File: config.mk
export PLATFORM = ihp-sg13g2
export DESIGN_NAME = ed25519_io_ctrl
export DESIGN_NICKNAME = d
export VERILOG_FILES = /design/src/rtl/ed25519_pkg.sv /design/src/rtl/ed25519_io_ctrl.sv
export SDC_FILE = /design/constraint.sdc
export NUM_CORES = 2
export LEC_CHECK = 0
export BUFFER_PORTS_ARGS = -buffer_cell sg13g2_buf_2
export CORE_MARGIN = 25
export CORE_UTILIZATION = 31
export CTS_CLUSTER_SIZE = 6
export DETAILED_ROUTE_END_ITERATION = 6
export GPL_TIMING_DRIVEN = 0
export PLACE_DENSITY = 0.51
export SLEW_MARGIN = 20
export SYNTH_ARGS = -nofsm -noshare
export SYNTH_HDL_FRONTEND = slang
export SYNTH_SLANG_ARGS = --single-unit
File: constraint.sdc
create_clock -name i_clk -period 1.74 [get_ports i_clk]
set_input_delay 0.435 -clock i_clk [delete_from_list [all_inputs] [get_ports i_clk]]
set_output_delay 0.435 -clock i_clk [all_outputs]
set_load 0.01 [all_outputs]
File: src/rtl/ed25519_pkg.sv
// Shared constants and types for the ed25519 stream front-end.
package ed25519_pkg;

  localparam int unsigned DATA_W    = 64;
  localparam int unsigned PATN_W    = 256;
  localparam int unsigned IN_BEATS  = 3 * PATN_W / DATA_W;
  localparam int unsigned OUT_BEATS = 2 * PATN_W / DATA_W;
  localparam int unsigned IN_CNT_W  = $clog2(IN_BEATS);
  localparam int unsigned OUT_CNT_W = $clog2(OUT_BEATS);
  localparam int unsigned REQ_W     = 3 * PATN_W;
  localparam int unsigned RES_W     = 2 * PATN_W;

  typedef enum logic [1:0] {
    RECV  = 2'd0,
    START = 2'd1,
    WAIT  = 2'd2,
    SEND  = 2'd3
  } io_state_t;

endpackage

File: src/rtl/ed25519_io_ctrl.sv
// Stream front-end: collects 12 request beats, starts the core, and streams
// the 512-bit result back as 8 beats. All outputs come straight from flops.
module ed25519_io_ctrl
  import ed25519_pkg::*;
(
  input  logic              i_clk,
  input  logic              i_rst,
  input  logic              i_in_valid,
  output logic              o_in_ready,
  input  logic [DATA_W-1:0] i_in_data,
  output logic              o_out_valid,
  input  logic              i_out_ready,
  output logic [DATA_W-1:0] o_out_data,
  output logic              o_start,
  output logic [PATN_W-1:0] o_scalar,
  output logic [PATN_W-1:0] o_px,
  output logic [PATN_W-1:0] o_py,
  input  logic              i_done,
  input  logic [PATN_W-1:0] i_rx,
  input  logic [PATN_W-1:0] i_ry
);

  io_state_t            state_q, state_d;
  logic [IN_CNT_W-1:0]  in_cnt_q, in_cnt_d;
  logic [OUT_CNT_W-1:0] out_cnt_q, out_cnt_d;
  logic [REQ_W-1:0]     req_q, req_d;
  logic [RES_W-1:0]     res_q, res_d;
  logic                 in_ready_q, in_ready_d;
  logic                 out_valid_q, out_valid_d;
  logic                 start_q, start_d;
  logic                 in_fire, out_fire;

  // Next-state, counters, request shift-in and result shift-out.
  always_comb begin
    state_d   = state_q;
    in_cnt_d  = in_cnt_q;
    out_cnt_d = out_cnt_q;
    req_d     = req_q;
    res_d     = res_q;
    in_fire   = i_in_valid && in_ready_q;
    out_fire  = out_valid_q && i_out_ready;

    case (state_q)
      RECV: begin
        if (in_fire) begin
          // First beat ends up at the top of scalar after all 12 shifts.
          req_d = {req_q[REQ_W-DATA_W-1:0], i_in_data};
          if (in_cnt_q == IN_CNT_W'(IN_BEATS - 1)) begin
            in_cnt_d = '0;
            state_d  = START;
          end else begin
            in_cnt_d = in_cnt_q + IN_CNT_W'(1);
          end
        end
      end
      START: state_d = WAIT;
      WAIT: begin
        if (i_done) begin
          res_d   = {i_rx, i_ry};
          state_d = SEND;
        end
      end
      SEND: begin
        if (out_fire) begin
          res_d = {res_q[RES_W-DATA_W-1:0], DATA_W'(0)};
          if (out_cnt_q == OUT_CNT_W'(OUT_BEATS - 1)) begin
            out_cnt_d = '0;
            state_d   = RECV;
          end else begin
            out_cnt_d = out_cnt_q + OUT_CNT_W'(1);
          end
        end
      end
      default: state_d = RECV;
    endcase

    in_ready_d  = (state_d == RECV);
    start_d     = (state_d == START);
    out_valid_d = (state_d == SEND);
  end

  always_ff @(posedge i_clk) begin
    if (i_rst) begin
      state_q     <= RECV;
      in_cnt_q    <= '0;
      out_cnt_q   <= '0;
      req_q       <= '0;
      res_q       <= '0;
      in_ready_q  <= 1'b0;
      out_valid_q <= 1'b0;
      start_q     <= 1'b0;
    end else begin
      state_q     <= state_d;
      in_cnt_q    <= in_cnt_d;
      out_cnt_q   <= out_cnt_d;
      req_q       <= req_d;
      res_q       <= res_d;
      in_ready_q  <= in_ready_d;
      out_valid_q <= out_valid_d;
      start_q     <= start_d;
    end
  end

  assign o_in_ready  = in_ready_q;
  assign o_out_valid = out_valid_q;
  assign o_start     = start_q;
  assign o_out_data  = res_q[RES_W-1 -: DATA_W];
  assign o_scalar    = req_q[REQ_W-1 -: PATN_W];
  assign o_px        = req_q[2*PATN_W-1 -: PATN_W];
  assign o_py        = req_q[PATN_W-1:0];

endmodule

==> flow_metrics.py <==
metrics = {
    "power_and_ir_drop": {
        "power.leakage_nw": 14800,
        "p_per_area_nw_per_um2": 482.2,
        "swShare_pct": 16.40,
        "ir_drop_v": 0.02792,
        "power_frac_comb_pct": 3.8,
        "seq_power_share_pct": 52.6,
        "intPower_mw": 64.32,
        "p_clk_share_pct": 43.6,
        "power.net_switching_mw": 12.62,
    },
    "global_routing": {
        "grt_usage_pct": 11.87,
        "grt_max_degree": 17,
        "grt_pass1_wl_mm": 572.2,
        "overflow": 0,
        "grt_antenna_before_repair": 35,
        "grt_pass1_vias": 62720,
    },
    "routing": {
        "wl_metal3_mm": 200.8,
        "wl_mm": 429.1,
        "drt-vias-per-instance": 6.007,
        "first_pass_iters": 5,
        "drc": 0,
        "dr_wl_metal4_mm": 17.52,
        "metal2_length_mm": 209.1,
        "vias": 60930,
        "drtIter0Drc": 4002,
        "ant_nets": 0,
        "wl_per_cell_um": 42.30,
    },
    "final_layout": {
        "layout-drive-gt1-share_pct": 22.17,
        "fin_cells": 10140,
        "nNetsFinal": 10710,
        "layout_commonest_cell": "buf_2",
        "area_delta_synth_final_pct": 34.22,
        "final_cell_mix": "buf_2, tiehi, dfrbpq_1",
        "nFillCells": 23450,
        "design_area_um2": 159600,
    },
    "sta": {
        "rsz0062_at_grt": "no",
        "maxSlewHeadroom_pct": 78.58,
        "setup_viol": 0,
        "timing.final.crit_share_pct": 90.01,
        "report.final.slew_viol_count": 0,
        "drv_fanout": 1,
        "hold_violations": 0,
        "tightest_slew_ns": 0.5372,
        "post-route-min-period_ns": 1.566,
        "skew_ns": 0.01920,
        "fmax_mhz": 638.5,
    },
    "clock_network": {
        "cts.sinks": 1292,
        "cts_buffer_depth": 4,
        "cts_made_buffers": 265,
        "cts_root_buffer": "buf_16",
        "cts_tree": "built",
        "htreeDepth": 5,
        "path_clk_slew_ns": 0.02,
        "clock_latency_ns": 0.48,
    },
    "setup_path": {
        "cp_slowest_stage_delay_ns": 0.25,
        "cp_max_fo": 8,
        "rr_startpoint": "o_in_ready",
        "ff2ff_setup_slack_ns": 0.17,
        "critPathKind": "reg -> reg",
        "reg2reg_to": "in_cnt_q[0]",
        "cp_data_arrival_time_ns": 1.90,
        "path_buf_inv": 5,
        "path_common_cell": "buf_4",
        "cp-end-kind": "register",
        "slowest_stage": "dfrbpq_2",
        "path_cells": "nand2_1, buf_4, buf_4, buf_2, buf_4, buf_1, o21ai_1, a21oi_1",
        "reg2regPathDepth": 8,
        "critPathTopFamily": "buffers and inverters",
        "cp_data_required_time_ns": 2.07,
        "start_kind": "register",
    },
    "place": {
        "dpl.cell_count": 9775,
        "placed_area_um2": 145700,
        "port_buffers": 1414,
        "dp_hpwl_mm": 365.5,
        "routabilityCongestion": 0.6187,
    },
    "synth": {
        "ys_seq_elements": 1292,
        "synth_cell_types": 30,
        "synth.yosys.seq_area_share_pct": 53.23,
        "syn_inst": 6437,
        "synth_area_um2": 118900,
        "syn_area_per_cell_um2": 18.47,
        "yosysWarnings": 1,
    },
    "floorplanning": {
        "std_cell_rows": 163,
        "core-area_um2": 381200,
        "initial_core_util_pct": 31.19,
        "die_w_um": 669.3,
        "fp.dieArea_um2": 448000,
        "fp.dieH_um": 669.3,
        "tapCellCount": 0,
        "design.portCount": 1416,
    },
    "hold_path": {
        "hp-start": "i_ry[13]",
        "worstHoldPathType": "in -> reg",
        "hold_end": "res_q[13]",
        "hold_depth": 3,
    },
    "status": {
        "run_status": "finished with violations",
        "violations": "fanout limit",
    },
    "run": {
        "cap_viol_max_count": 0,
    },
}
[what timing repair did]
| item | 4_1_cts | 5_1_grt |
|---|---|---|
| pin swaps | 2 | 1 |
| hold buffers | 87 | 0 |
| setup endpoints to repair | 57 | 23 |
| endpoints found under the hold margin | 87 | 0 |
| gates resized for setup | 3 | 4 |
| setup buffers | 1 | 0 |
[through the flow]
| stage | worst slack, ns | setup TNS, ns | power [mW] | utilization (%) | hold slack, ns |
|---|---|---|---|---|---|
| after global routing | 0.007546 | 0 | 78.60 | 41.86 | 0.0007066 |
| after global placement | -0.2915 | -4.831 | 43.32 | 37.01 | 0.2869 |
| final | 0.1738 | 0 | 76.96 | 41.87 | 0.1570 |
| after floorplan | 0.4561 | 0 | 42.18 | - | 0.2764 |
| after detailed placement | -0.3660 | -48.65 | 43.54 | 38.22 | 0.2905 |
| after CTS | 0.02319 | 0 | 77.07 | 41.85 | 0.0001922 |
[how the worst max path moves through the flow]
stage	to	start	cells past startpoint	slack, ns
detailed placement	req_q[761]	i_rst	6	-0.37
global route	in_cnt_q[0]	o_in_ready	8	0.008
global placement	req_q[766]	i_in_valid	7	-0.29
floorplan	res_q[100]	i_out_ready	7	0.46
finish	in_cnt_q[0]	o_in_ready	8	0.17
CTS	req_q[766]	o_in_ready	6	0.02
[per-layer routing]
layer   part of all wire [%]  vias up  track usage, %
Metal5                  0.39        -          0.1246
Metal1                     -    30100               -
Metal2                    49    28940           27.17
Metal3                    47     1833           20.23
Metal4                   4.1       66          0.5472
[area by class of cell]
type / count / area (um2) / area share [%]
clock inverter: 1 / 10.89 / 0.006821
multi-input combinational: 3824 / 41270 / 25.86
timing repair buffer: 2135 / 18880 / 11.83
antenna: 7 / 38.10 / 0.02387
buffer: 803 / 11530 / 7.225
inverter: 517 / 2814 / 1.763
tie: 1292 / 9377 / 5.875
sequential: 1292 / 63300 / 39.66
clock buffer: 273 / 12380 / 7.759
[power by group through the flow]
stage / sequential [mW] / clock (mW) / combinational (mW)
4_1_cts: 40.5 / 33.7 / 2.90
3_3_place_gp: 40.8 / 0 / 2.54
3_5_place_dp: 40.8 / 0 / 2.76
2_1_floorplan: 40.8 / 0 / 1.43
6_report: 40.5 / 33.5 / 2.96
5_1_grt: 40.5 / 34.9 / 3.22
[flip-flops by register name, indices dropped and copies added (netlist names)]
| name | flops |
|---|---|
| in_cnt_q | 4 |
| req_q | 768 |
| o_out_valid | 1 |
| o_in_ready | 1 |
| out_cnt_q | 3 |
| o_start | 1 |
| res_q | 512 |
| state_q | 2 |
[worst min-delay path: stages]
cell and delay (ns):
buf_2 0.06, nand3_1 0.04, o21ai_1 0.04
[Yosys cell counts]
master	instances	area (um2)
a21o_1	1	12.70
a21oi_1	771	6995
a221oi_1	449	6517
and2_1	2	18.14
and3_1	2	25.40
and3_2	1	12.70
and4_1	1	14.52
buf_1	251	1822
buf_16	52	2359
buf_2	155	1406
buf_4	243	3527
buf_8	102	2406
dfrbpq_1	1292	63290
inv_1	517	2814
mux2_1	452	8201
nand2_1	3	21.77
nand2b_1	2	18.14
nand3_1	834	7566
nand3b_1	2	25.40
nand4_1	2	21.77
nor2_1	6	43.55
nor2b_1	453	4110
nor3_1	2	18.14
nor4_1	1	10.89
nor4_2	1	21.77
o21ai_1	835	7575
or2_1	2	18.14
or3_1	1	12.70
tiehi	1	7.258
xnor2_1	1	14.52
[cell families after synthesis]
| group | share of synthesized area [%] |
|---|---|
| compound gates | 17.74 |
| xor+xnor | 0.01221 |
| buf+inv | 12.05 |
| flops | 53.23 |
| mux | 6.897 |
| other cells | 0.006104 |
| simple gates | 10.06 |
(Power assumes the default switching activity.)
